$ cat src/rtl/ds_comp_adc_array.sv
// Comparator delta-sigma ADC array: per-channel feedback flops and CIC decimators,
// with a triggered serialiser that streams a snapshot of every channel's sample.
module ds_comp_adc_array #(
  parameter int CHANNELS   = 2,
  parameter int STAGES     = 4,
  parameter int DECIMATION = 8,
  parameter int OUT_W      = 16
) (
  input  logic                clk,
  input  logic                rst_n,
  input  logic [CHANNELS-1:0] comp_in,
  input  logic                trigger,
  input  logic                diff_en,
  output logic [CHANNELS-1:0] pdm_out,
  output logic                sample_strobe,
  output logic                ser_data,
  output logic                ser_valid,
  output logic                busy
);
  // state | meaning
  // IDLE  | waiting for a start pulse, serial outputs low
  // SHIFT | frame buffer shifting out MSB first, one bit per cycle
  localparam logic [0:0] IDLE  = 1'b0;
  localparam logic [0:0] SHIFT = 1'b1;

  localparam int DW    = $clog2(DECIMATION);
  localparam int CIC_W = STAGES * DW + 1;
  localparam int FW    = (CHANNELS + 1) * OUT_W;
  localparam int CW    = $clog2(FW);
  localparam int WW    = $clog2(OUT_W);
  localparam logic [CW-1:0] LAST_ND = CW'(CHANNELS * OUT_W - 1);
  localparam logic [CW-1:0] LAST_D  = CW'(FW - 1);
  localparam logic [WW-1:0] WLAST   = WW'(OUT_W - 1);
  localparam logic [DW-1:0] DLAST   = DW'(DECIMATION - 1);

  logic [CHANNELS-1:0] ff_q, ff_d;
  logic [CIC_W-1:0]    integ_q [CHANNELS][STAGES];
  logic [CIC_W-1:0]    integ_d [CHANNELS][STAGES];
  logic [CIC_W-1:0]    dly_q   [CHANNELS][STAGES];
  logic [CIC_W-1:0]    dly_d   [CHANNELS][STAGES];
  logic [OUT_W-1:0]    sample_q [CHANNELS];
  logic [OUT_W-1:0]    sample_d [CHANNELS];
  logic [DW-1:0]       dec_q, dec_d;
  logic                strobe_q, strobe_d;
  logic [2:0]          sync_q, sync_d;
  logic [0:0]          state_q, state_d;
  logic [FW-1:0]       fb_q, fb_d;
  logic [CW-1:0]       cnt_q, cnt_d;
  logic [WW-1:0]       wbit_q, wbit_d;

  logic                tick;
  logic                start;
  logic [CIC_W-1:0]    acc;
  logic [OUT_W-1:0]    ext;
  logic [OUT_W-1:0]    diff;

  assign tick  = (dec_q == DLAST);
  assign start = sync_q[1] & ~sync_q[2];
  assign diff  = sample_q[0] - sample_q[1];

  always_comb begin
    ff_d     = comp_in;
    dec_d    = dec_q + DW'(1);
    strobe_d = tick;
    acc      = '0;
    ext      = '0;
    for (int c = 0; c < CHANNELS; c++) begin
      integ_d[c][0] = integ_q[c][0] + CIC_W'(ff_q[c]);
      for (int s = 1; s < STAGES; s++) begin
        integ_d[c][s] = integ_q[c][s] + integ_q[c][s-1];
      end
      // Comb chain evaluated combinationally from the last integrator; only delays are stored.
      acc = integ_q[c][STAGES-1];
      for (int s = 0; s < STAGES; s++) begin
        dly_d[c][s] = tick ? acc : dly_q[c][s];
        acc         = acc - dly_q[c][s];
      end
      ext            = '0;
      ext[CIC_W-1:0] = acc;
      sample_d[c]    = tick ? ext : sample_q[c];
    end
  end

  always_comb begin
    sync_d  = {sync_q[1:0], trigger};
    state_d = state_q;
    fb_d    = fb_q;
    cnt_d   = cnt_q;
    wbit_d  = wbit_q;
    case (state_q)
      IDLE: begin
        if (start) begin
          state_d = SHIFT;
          fb_d    = '0;
          for (int c = 0; c < CHANNELS; c++) begin
            fb_d[FW-1-c*OUT_W -: OUT_W] = sample_q[c];
          end
          if (diff_en) fb_d[OUT_W-1:0] = diff;
          cnt_d  = diff_en ? LAST_D : LAST_ND;
          wbit_d = WLAST;
        end
      end
      SHIFT: begin
        fb_d   = {fb_q[FW-2:0], 1'b0};
        cnt_d  = cnt_q - CW'(1);
        wbit_d = (wbit_q == '0) ? WLAST : wbit_q - WW'(1);
        if (cnt_q == '0) begin
          state_d = IDLE;
          fb_d    = '0;
        end
      end
      default: state_d = IDLE;
    endcase
  end

  always_ff @(posedge clk or negedge rst_n) begin
    if (!rst_n) begin
      ff_q     <= '1;
      dec_q    <= '0;
      strobe_q <= 1'b0;
      sync_q   <= '0;
      state_q  <= IDLE;
      fb_q     <= '0;
      cnt_q    <= '0;
      wbit_q   <= '0;
      for (int c = 0; c < CHANNELS; c++) begin
        sample_q[c] <= '0;
        for (int s = 0; s < STAGES; s++) begin
          integ_q[c][s] <= '0;
          dly_q[c][s]   <= '0;
        end
      end
    end else begin
      ff_q     <= ff_d;
      dec_q    <= dec_d;
      strobe_q <= strobe_d;
      sync_q   <= sync_d;
      state_q  <= state_d;
      fb_q     <= fb_d;
      cnt_q    <= cnt_d;
      wbit_q   <= wbit_d;
      for (int c = 0; c < CHANNELS; c++) begin
        sample_q[c] <= sample_d[c];
        for (int s = 0; s < STAGES; s++) begin
          integ_q[c][s] <= integ_d[c][s];
          dly_q[c][s]   <= dly_d[c][s];
        end
      end
    end
  end

  assign pdm_out       = ~ff_q;
  assign sample_strobe = strobe_q;
  assign busy          = (state_q == SHIFT);
  assign ser_data      = busy & fb_q[FW-1];
  assign ser_valid     = busy & (wbit_q == WLAST);

endmodule

$ cat config.mk
export PLATFORM = asap7
export DESIGN_NAME = ds_comp_adc_array
export DESIGN_NICKNAME = d
export VERILOG_FILES = /design/src/rtl/ds_comp_adc_array.sv
export SDC_FILE = /design/constraint.sdc
export NUM_CORES = 1
export LEC_CHECK = 0
export BUFFER_PORTS_ARGS = -buffer_cell BUFx2_ASAP7_75t_R
export CAP_MARGIN = 20
export CORE_ASPECT_RATIO = 1.1
export CORE_MARGIN = 1.2
export CORE_UTILIZATION = 60
export CORNER = TC
export DETAILED_ROUTE_END_ITERATION = 7
export GPL_ROUTABILITY_DRIVEN = 0
export PLACE_DENSITY = 0.86
export SYNTH_ARGS = -nofsm -noshare
export SYNTH_HDL_FRONTEND = slang
export SYNTH_SLANG_ARGS = --single-unit
$ cat constraint.sdc
# times in ps, capacitances in fF
create_clock -name clk -period 2680 [get_ports clk]
set_clock_uncertainty 10 [all_clocks]
set_input_delay 134 -clock clk [delete_from_list [all_inputs] [get_ports clk]]
set_output_delay 134 -clock clk [all_outputs]
set_load 2 [all_outputs]
==> impl_results.md, run 1 <==
- Xor-xnor portion of the synthesized cell area: 0.141
- DIE AREA: 598 sq um
- Synth Warn #: 1
- First-pass GRT wire length: 7.39 mm
- Ys flop type: DFFASRHQNx1
- Core Rows: between 80 and 90
- Antenna Nets Post-Route: 0
- N_diodes: 0
- Asr flop ratio synth: 1.00
- CTS sink count: 302
- Max-cap violation count: 0
- Vias in the first global route: 16,623
- Crit end category: register
- First-iteration detailed-routing DRC count: slightly below 500
- Slew headroom: -0.138
- Synthesis-to-layout area growth: 7.04%
- Fin. Hold Viols: 0
- FF+latch count, synth: roughly 300
- Hold-fix buffers, CTS: 0
- Setup total negative slack: 0 ps
- Overall routed net length: 4.27 mm
- Final Util: 0.649
- Max FO, Critical Path: 6
- Layout cell share with drive strength beyond 1: 0.341
- Pins over their slew limit: 65
- Die H: around 26 microns
- Reg clk slew, reported paths: 19 ps
- CP startpoint: integ_q[52]
- I/O Buffers: 11
- Largest family of logic cells by synthesized area: compound AO/OA/AOI/OAI gates
- Area share of fa/ha/maj cells after synthesis: 0.102
- GRT overflow: 0
- Final setup viols: 0
- Total global routing track utilization: 0.0868
- TritonCTS buffer count: 18
- Pin count of the biggest net entering global routing: 130
- Final Net Count: approximately 2,300
- Distinct cells, synth: 46
- CTS max path bufs: 3
- Worst Hold Class: in2reg
- FILL cells: 2,301
- Tcrit/Tclk final: 0.359
- Cell count after synthesis: between 1,500 and 2,000
- Simple-gate area share of the yosys netlist: 0.133
- Drt via density: approximately 7.3
- Cell area after synthesis: 292 sq um
- Status: finished with violations
- Critical path required time: 2752 ps
- Min Hold Slack: ~32 ps
- Worst-skew pair later-pin latency: about 90 ps
- DIE WIDTH: 23.4 microns
- DR DRC count: 0
- Seq/Total Area, Yosys: 0.393
- Compound-Gate Fraction of Synth Area: 0.166
- Area of the core: 481 sq um
- Critical path arrival: between 1000 and 1500 ps
- Worst-Margin Slew: 364 ps
- DP HPWL: 3.06 mm
- Top-level I/O count: 12
- Hold path start: comp_in[0]
- Final Critical Period: approximately 960 ps
- RSZ-0062 raised after global routing: false
- # resized after CTS: 0
- Initial Util: 0.606
- Vias: approximately 17,000
- Postcts setup bufs: 0
- Max H-tree Level: 1
- CTS tree: done
- Crit Path Class: reg2reg
- Commonest non-fill, non-tap cells in the layout: DFFASRHQNx1, TIEHIx1, INVx1
- DR pass1 iterations: 4
- Clock root buffer: BUFx8
- Synth Area per Inst: 0.151 sq um
- Wire per inst: 1.80 microns
- Element type at the critical path start: register
- Worst reg2reg startpoint: integ_q[52]
- Peak Freq: 1040 MHz
- Failing checks: slew limit
==> state kept, by name, indices dropped and copies added, names as in the netlist <==
register,count
sample_strobe,1
integ_q,104
sync_q,3
wbit_q,4
fb_q,48
dec_q,3
dly_q,104
ff_q,2
busy,1
sample_q,26
cnt_q,6
==> cells by family after synthesis <==
| logic type | Yosys count |
|---|---|
| adders and majority gates | 192 |
| AOI/OAI and AO/OA | 401 |
| other | 1 |
| buffers and inverters | 360 |
| DFF | 302 |
| and+or+nand+nor | 425 |
| xor gates and xnor gates | 256 |
==> metrics by stage <==
step / cell area [sq um] / setup slack [ps] / cells
floorplan: 305 / 1786 / 2238
global placement: 305 / 1744 / 2335
detailed placement: 305 / 1722 / 2335
CTS: 312 / 1714 / 2367
global route: 312 / 1661 / 2367
finish: 312 / 1718 / 2367
==> final cells by class <==
| type | count | area, sq um | share of cell area |
|---|---|---|---|
| Tie cell | 302 | 13.2 | 0.0423 |
| Timing Repair Buffer | 18 | 1.69 | 0.00542 |
| Sequential cell | 302 | 114 | 0.367 |
| Inverter | 269 | 11.9 | 0.0382 |
| Multi-Input combinational cell | 1274 | 158 | 0.508 |
| Clock inverter | 9 | 1.02 | 0.00327 |
| Clock buffer | 23 | 6.42 | 0.0206 |
| Tap cell | 170 | 4.96 | 0.0159 |
==> critical path, stage by stage, from the launching register on <==
cell	delay, ps
DFFASRHQNx1	81
AND2x2	33
FAx1	53
INVx1	23
FAx1	27
INVx1	18
FAx1	47
INVx1	37
FAx1	93
FAx1	104
FAx1	37
INVx1	21
FAx1	27
FAx1	28
INVx1	26
OR5x1	43
AND4x1	18
OR5x1	42
AO22x1	32
OAI22x1	23
NAND2x1	19
OA211x2	40
OR5x1	49
AO31x2	21
==> worst paths after layout <==
kind                            slack (ps)           end  cells past startpoint
worst max-delay path                  1718  sample_q[28]                     23
worst min-delay path                    32       ff_q[0]                      1
min in group asynchronous               50      dec_q[1]                      1
max in group asynchronous             2351       ff_q[0]                      2
worst min register to register          38     sync_q[1]                      1
worst max register to register        1718  sample_q[28]                     23
==> synthesized netlist by cell type, drive strengths merged (7+ instances only) <==
| library cell | instances | area (sq um) |
|---|---|---|
| AND2 | 96 | 8.40 |
| AND3 | 30 | 2.62 |
| AND4 | 16 | 1.63 |
| AO21 | 95 | 8.34 |
| AO211 | 8 | 1.87 |
| AO22 | 16 | 2.10 |
| AO221 | 12 | 1.75 |
| AOI21 | 27 | 3.15 |
| AOI211 | 10 | 1.75 |
| AOI22 | 7 | 1.02 |
| BUF | 91 | 6.75 |
| DFFASRHQN | 302 | 114 |
| FA | 64 | 13.1 |
| INV | 269 | 11.9 |
| MAJ | 128 | 16.8 |
| NAND2 | 125 | 10.9 |
| NAND3 | 8 | 1.28 |
| NOR2 | 48 | 4.20 |
| OA21 | 114 | 11.6 |
| OA211 | 25 | 2.92 |
| OA222 | 27 | 4.72 |
| OAI21 | 18 | 2.10 |
| OAI22 | 12 | 1.75 |
| OR2 | 25 | 2.19 |
| OR3 | 42 | 3.67 |
| OR4 | 18 | 1.84 |
| OR5 | 8 | 0.933 |
| XNOR2 | 157 | 25.3 |
| XOR2 | 99 | 15.9 |
==> metal layers <==
| layer | wire length [microns] | vias up | share of wire | global-route usage |
|---|---|---|---|---|
| M7 | 0 | - | 0 | 0 |
| M5 | 67 | 0 | 0.016 | 0.0135 |
| M6 | 0 | 0 | 0 | 0 |
| M2 | 1500 | 10109 | 0.35 | 0.188 |
| M1 | - | 6480 | - | - |
| M4 | 242 | 45 | 0.057 | 0.00822 |
| M3 | 2460 | 680 | 0.58 | 0.207 |
Power of run 1 is left out: the tool's default activity adds up to more than one toggle a clock period on the data nets, which glitch-free logic cannot reach.
==> run 2, diff against run 1 <==
Clock period 2680 ps to 905 ps, I/O delays scaled along.
==> run 2 against run 1 <==
Against the previous run:
- the flow still finishes with violations (slew limit)
- global-route usage is 0.074 points higher
- wire length is 2.5% higher
- final area is 1.3% higher
- non-clock buffer count is 41 higher
- critical path depth is 3 higher
- die area stayed put
- flip-flop and latch count stayed put
- register-to-register slack worse by 1700 ps
- via count is 2.4% higher
==> impl_results.md, run 2 (synthesized netlist as in run 1, its figures left out) <==
- CTS sink count: 302 (unchanged)
- I/O Buffers: 11 (unchanged)
- Slew headroom: -0.516 (-0.378)
- Pin count of the biggest net entering global routing: 148 (+14%)
- GRT overflow: 0 (unchanged)
- CTS tree: done
- Vias in the first global route: 16,724 (+0.61%)
- Grt M4 use: 0.0104 (+0.00217)
- Commonest non-fill, non-tap cells in the layout: DFFASRHQNx1, TIEHIx1, INVx1
- Pins over their slew limit: 97 (+49%)
- Wire per inst: 1.82 microns (+0.74%)
- Largest stage delay, worst path: 64 ps (-40 ps)
- Layout cell share with drive strength beyond 1: 0.353 (+0.0121)
- Synthesis-to-layout area growth: 8.48%
- Max FO, Critical Path: 4 (-2)
- DR pass1 iterations: 6 (+2)
- M4 WL: 311 microns (+29%)
- Die H: 25.5 microns (unchanged)
- Crit end category: register
- Routed M2 length: 1.52 mm (+1.4%)
- Final Util: 0.658 (+0.00873)
- Area after DPL: 305 sq um (+0.25%)
- Final Net Count: 2,296 (+1.8%)
- TritonCTS buffer count: 18 (unchanged)
- Pre-CTS WS: -2.61 ps (-1725 ps)
- Final setup viols: 0 (unchanged)
- First-pass GRT wire length: 7.45 mm (+0.83%)
- Top-level I/O count: 12 (unchanged)
- Status: finished with violations
- Drt via density: 7.36 (+0.63%)
- DP HPWL: 3.08 mm (+0.71%)
- Critical Path Slowest Stage Cell: DFFASRHQNx1
- M3 usage: 0.207 (+0.000248)
- Buf/Inv on CP: 5 (unchanged)
- Vias: 17,724 (+2.4%)
- WL M3: 2.49 mm (+1.3%)
- N_diodes: 0 (unchanged)
- Biggest regs: dly_q (104), integ_q (104), fb_q (48)
- Worst-skew pair later-pin latency: 91 ps (about the same)
- Area of the core: 481 sq um (unchanged)
- Post-route cell area: 316 sq um (+1.3%)
- Reg clk slew, reported paths: 18 ps (about the same)
- GRT M2 Usage: 0.192 (+0.00391)
- DIE WIDTH: 23.4 microns (unchanged)
- Overall routed net length: 4.37 mm (+2.5%)
- DR DRC count: 0 (unchanged)
- CTS max path bufs: 3 (unchanged)
- Max H-tree Level: 1 (unchanged)
- Max-cap violation count: 0 (unchanged)
- Final Critical Period: 895 ps (-67.9 ps)
- Fin. Hold Viols: 0 (unchanged)
- RSZ-0062 raised after global routing: true
- Element type at the critical path start: register
- Worst Hold Depth: 3 (+2)
- Setup total negative slack: 0 ps (unchanged)
- Tcrit/Tclk final: 0.988 (+0.629)
- Failing checks: slew limit
- Worst Hold Class: in2reg
- FILL cells: 2,146 (-6.7%)
- Critical path required time: 962 ps (-1790 ps)
- Clock root buffer: BUFx8
- Critical path arrival: 951 ps (-83 ps)
- Setup ws final: 10.5 ps (-1707 ps)
- Peak Freq: 1120 MHz (+7.6%)
- Worst Reg-to-Reg Cells: 26 (+13%)
- Total global routing track utilization: 0.0875 (+0.000741)
- Initial Util: 0.606 (unchanged)
- Worst-Margin Slew: 485 ps (+121 ps)
- Crit Path Class: reg2reg
- Antenna Nets Post-Route: 0 (unchanged)
- Most used routing layer: M3
- DIE AREA: 598 sq um (unchanged)
- First-iteration detailed-routing DRC count: 474 (-2.5%)
- Critical path's top delay family: adder cells
- Cell depth of the worst setup path: 26 (+13%)
- Core Rows: 85 (unchanged)
[run 2: area by class of cell]
cell class | count | area, sq um | area share
repair buffers | 59 | 5.55 | 0.0176
clock buffers | 26 | 6.91 | 0.0218
tie cells | 302 | 13.2 | 0.0418
flip-flops and latches | 302 | 114 | 0.362
clock inverters | 6 | 0.802 | 0.00253
inverters | 269 | 11.9 | 0.0377
well taps | 170 | 4.96 | 0.0157
multi-input cells | 1274 | 159 | 0.501
[run 2: through the flow]
| stage | hold WS, ps | cells |
|---|---|---|
| after detailed placement | 38.2 | 2343 |
| after floorplan | 8.58 | 2238 |
| after global routing | 3.45 | 2408 |
| after CTS | 3.51 | 2392 |
| final | 5.88 | 2408 |
| after global placement | 38.2 | 2343 |
[run 2: path summary, 6_finish.rpt]
check | start | endpoint | slack [ps]
setup / recovery | dly_q[39] | sample_q[12] | 10
hold / removal | diff_en | fb_q[3] | 6
setup reg to reg | dly_q[39] | sample_q[12] | 10
hold reg to reg | sync_q[0] | sync_q[1] | 38
max in group asynchronous | rst_n | ff_q[0] | 651
min in group asynchronous | rst_n | dly_q[35] | 16
[run 2: repair_timing]
item                                   4_1_cts  5_1_grt
setup buffers                                2       14
endpoints found under the hold margin      114        2
hold buffers                                15        1
setup endpoints to repair                    2        3
pin swaps                                    2       23
[run 2: worst reg2reg max path: stages (launching register included)]
cell and delay (ps):
DFFASRHQNx1 64, INVx1 20, AND2x2 26, FAx1 52
INVx1 21, FAx1 25, INVx1 19, FAx1 33
INVx1 28, FAx1 40, OR2x2 32, OAI21x1 12
MAJx2 34, AO221x1 35, AO221x1 43, NAND2x1 20
MAJx2 28, FAx1 48, INVx1 26, AND2x2 26
OR5x1 43, AO32x1 32, NAND2x1 15, XNOR2x2 38
XOR2x2 41, OR4x1 20, AND5x1 41
[run 2: per-layer routing]
metal	vias to the layer above	part of all wire
M4	47	0.071
M2	10295	0.35
M5	0	0.012
M7	-	0
M1	6562	-
M3	820	0.57
M6	0	0
Power of run 2 is left out for the same reason.
==> run 3, diff against run 2 <==
Settings changed: REMOVE_ABC_BUFFERS from default to 1.
==> run 3 against run 2 <==
Against the previous run:
- the run still ends with slew limit unresolved
- global-route usage rose by 0.12 points
- utilization fell by 0.25 points
- die area did not move
- flip-flop and latch count did not move
- critical path depth did not move
- register-to-register slack improved by 8 ps
- clock-buffer cell count did not move
- via count rose by 0.16%
- maximum frequency rose by 0.93%
- final cell count fell by 0.17%
- largest cell class unchanged
- hold slack improved by 0.47 ps
- non-clock buffer count fell by 2
==> impl_results.md, run 3 (synthesized netlist as in run 1, its figures left out) <==
- DIE AREA: 598 sq um (unchanged)
- Failing checks: slew limit
- DP HPWL: 3.07 mm (-0.44%)
- Worst-skew pair later-pin latency: 91 ps (about the same)
- CTS sink count: 302 (unchanged)
- GRT overflow: 0 (unchanged)
- Slew headroom: -0.215 (+0.301)
- Biggest regs: dly_q (104), integ_q (104), fb_q (48)
- Initial Util: 0.606 (unchanged)
- Pre-CTS WS: 1.14 ps (+3.75 ps)
- Crit Path Class: reg2reg
- Critical path required time: 964 ps (+2 ps)
- Max FO, Critical Path: 4 (unchanged)
- Final Net Count: 2,294 (-0.087%)
- CTS max path bufs: 3 (unchanged)
- Critical Path Slowest Stage Cell: DFFASRHQNx1
- Worst R2R End: sample_q[12]
- Overall routed net length: 4.38 mm (about the same)
- Final Critical Period: 886 ps (-8.27 ps)
- CTS tree: done
- Commonest non-fill, non-tap cells in the layout: DFFASRHQNx1, TIEHIx1, INVx1
- Sequential cell area: 114 sq um (unchanged)
- Worst Hold End: fb_q[0]
- Worst Hold Depth: 4 (+1)
- Die H: 25.5 microns (unchanged)
- Setup ws final: 18.7 ps (+8.27 ps)
- Buf/Inv on CP: 5 (unchanged)
- Largest stage delay, worst path: 62 ps (about the same)
- Worst Hold Class: in2reg
- CP startpoint: dly_q[39]
- Clock root buffer: BUFx8
- Element type at the critical path start: register
- Total global routing track utilization: 0.0887 (+0.00124)
- DR pass1 iterations: 4 (-2)
- Vias in the first global route: 16,639 (-0.51%)
- I/O Buffers: 11 (unchanged)
- Area after DPL: 305 sq um (about the same)
- First-iteration detailed-routing DRC count: 411 (-13%)
- Pins over their slew limit: 55 (-43%)
- Status: finished with violations
- Crit end category: register
- Drt via density: 7.38 (+0.33%)
- DR DRC count: 0 (unchanged)
- Vias: 17,753 (+0.16%)
- N_diodes: 0 (unchanged)
- Finished Layout Cells: 2,404 (-0.17%)
- Area of the multi-input gates: 159 sq um (unchanged)
- Critical path arrival: 945 ps (-6 ps)
- FILL cells: 2,203 (+2.7%)
- Area of the core: 481 sq um (unchanged)
- Max H-tree Level: 1 (unchanged)
- First-pass GRT wire length: 7.51 mm (+0.79%)
- Post-route cell area: 315 sq um (-0.38%)
- Reg clk slew, reported paths: 17 ps (about the same)
- Antenna Nets Post-Route: 0 (unchanged)
- Top-level I/O count: 12 (unchanged)
- Core Rows: 85 (unchanged)
- Layout cell share with drive strength beyond 1: 0.352 (-0.00116)
- RSZ-0062 raised after global routing: true
- Critical path's top delay family: adder cells
- Worst-Margin Slew: 389 ps (-96.3 ps)
- Fin. Hold Viols: 0 (unchanged)
- Worst Reg-to-Reg Cells: 26 (unchanged)
- Final setup viols: 0 (unchanged)
- Pin count of the biggest net entering global routing: 129 (-13%)
- Placed cell count: 2,342 (-0.043%)
- Worst reg2reg startpoint: dly_q[39]
- Reg2reg setup slack: 19 ps (+8 ps)
- Synthesis-to-layout area growth: 8.07%
- Final Util: 0.655 (-0.00252)
- Hold path start: diff_en
- Tcrit/Tclk final: 0.979 (-0.00914)
- TritonCTS buffer count: 18 (unchanged)
- DIE WIDTH: 23.4 microns (unchanged)
- Peak Freq: 1130 MHz (+0.93%)
- Max-cap violation count: 0 (unchanged)
- Wire per inst: 1.82 microns (+0.24%)
## run 3: changes by cell type in the layout (fill, tap and decap cells not counted), sizes merged
cell	previous run	this run
BUF	85	83
INV	274	273
CKINVDC	1	0
## run 3: worst max path at each step
stage,slack [ps],depth (start not counted),to
after floorplan,-457,5,sample_q[12]
after global placement,19,26,sample_q[12]
after detailed placement,1,26,sample_q[12]
after CTS,4,25,sample_q[28]
after global routing,-23,26,sample_q[12]
final,19,26,sample_q[12]
## run 3: repair_timing
| action | in CTS | in global routing |
|---|---|---|
| pin swaps | 1 | 25 |
| hold endpoints to repair | 110 | 0 |
| endpoints found under the setup margin | 1 | 4 |
| setup buffers | 1 | 14 |
| hold buffers | 17 | 0 |
## run 3: tightest hold or removal path, delay by kind of cell
kind / cells / cell delay (ps)
buffers and inverters: 2 / 35
AND/OR/NAND/NOR: 1 / 26
AO/OA/AOI/OAI: 1 / 11
## run 3: stage by stage
stage	TNS [ps]	hold WS, ps
after detailed placement	0	37.3
after global placement	0	38.4
after CTS	0	4.52
after global routing	-34.2	5.11
after floorplan	-34612	8.58
final	0	6.35
## run 3: final cells by class
class                   count  area share
clock buffers              26      0.0211
clock inverters             4     0.00120
inverters                 269      0.0378
multi-input cells        1274       0.503
flip-flops and latches    302       0.363
well taps                 170      0.0157
tie cells                 302      0.0419
repair buffers             57      0.0159
## run 3: layer usage
layer	GRT usage	wire [microns]	vias up
M3	0.205	2440	843
M7	0	0	-
M4	0.0102	313	51
M6	0	0	0
M2	0.200	1550	10306
M1	-	-	6553
M5	0.0128	67	0
Power of run 3 is left out for the same reason.
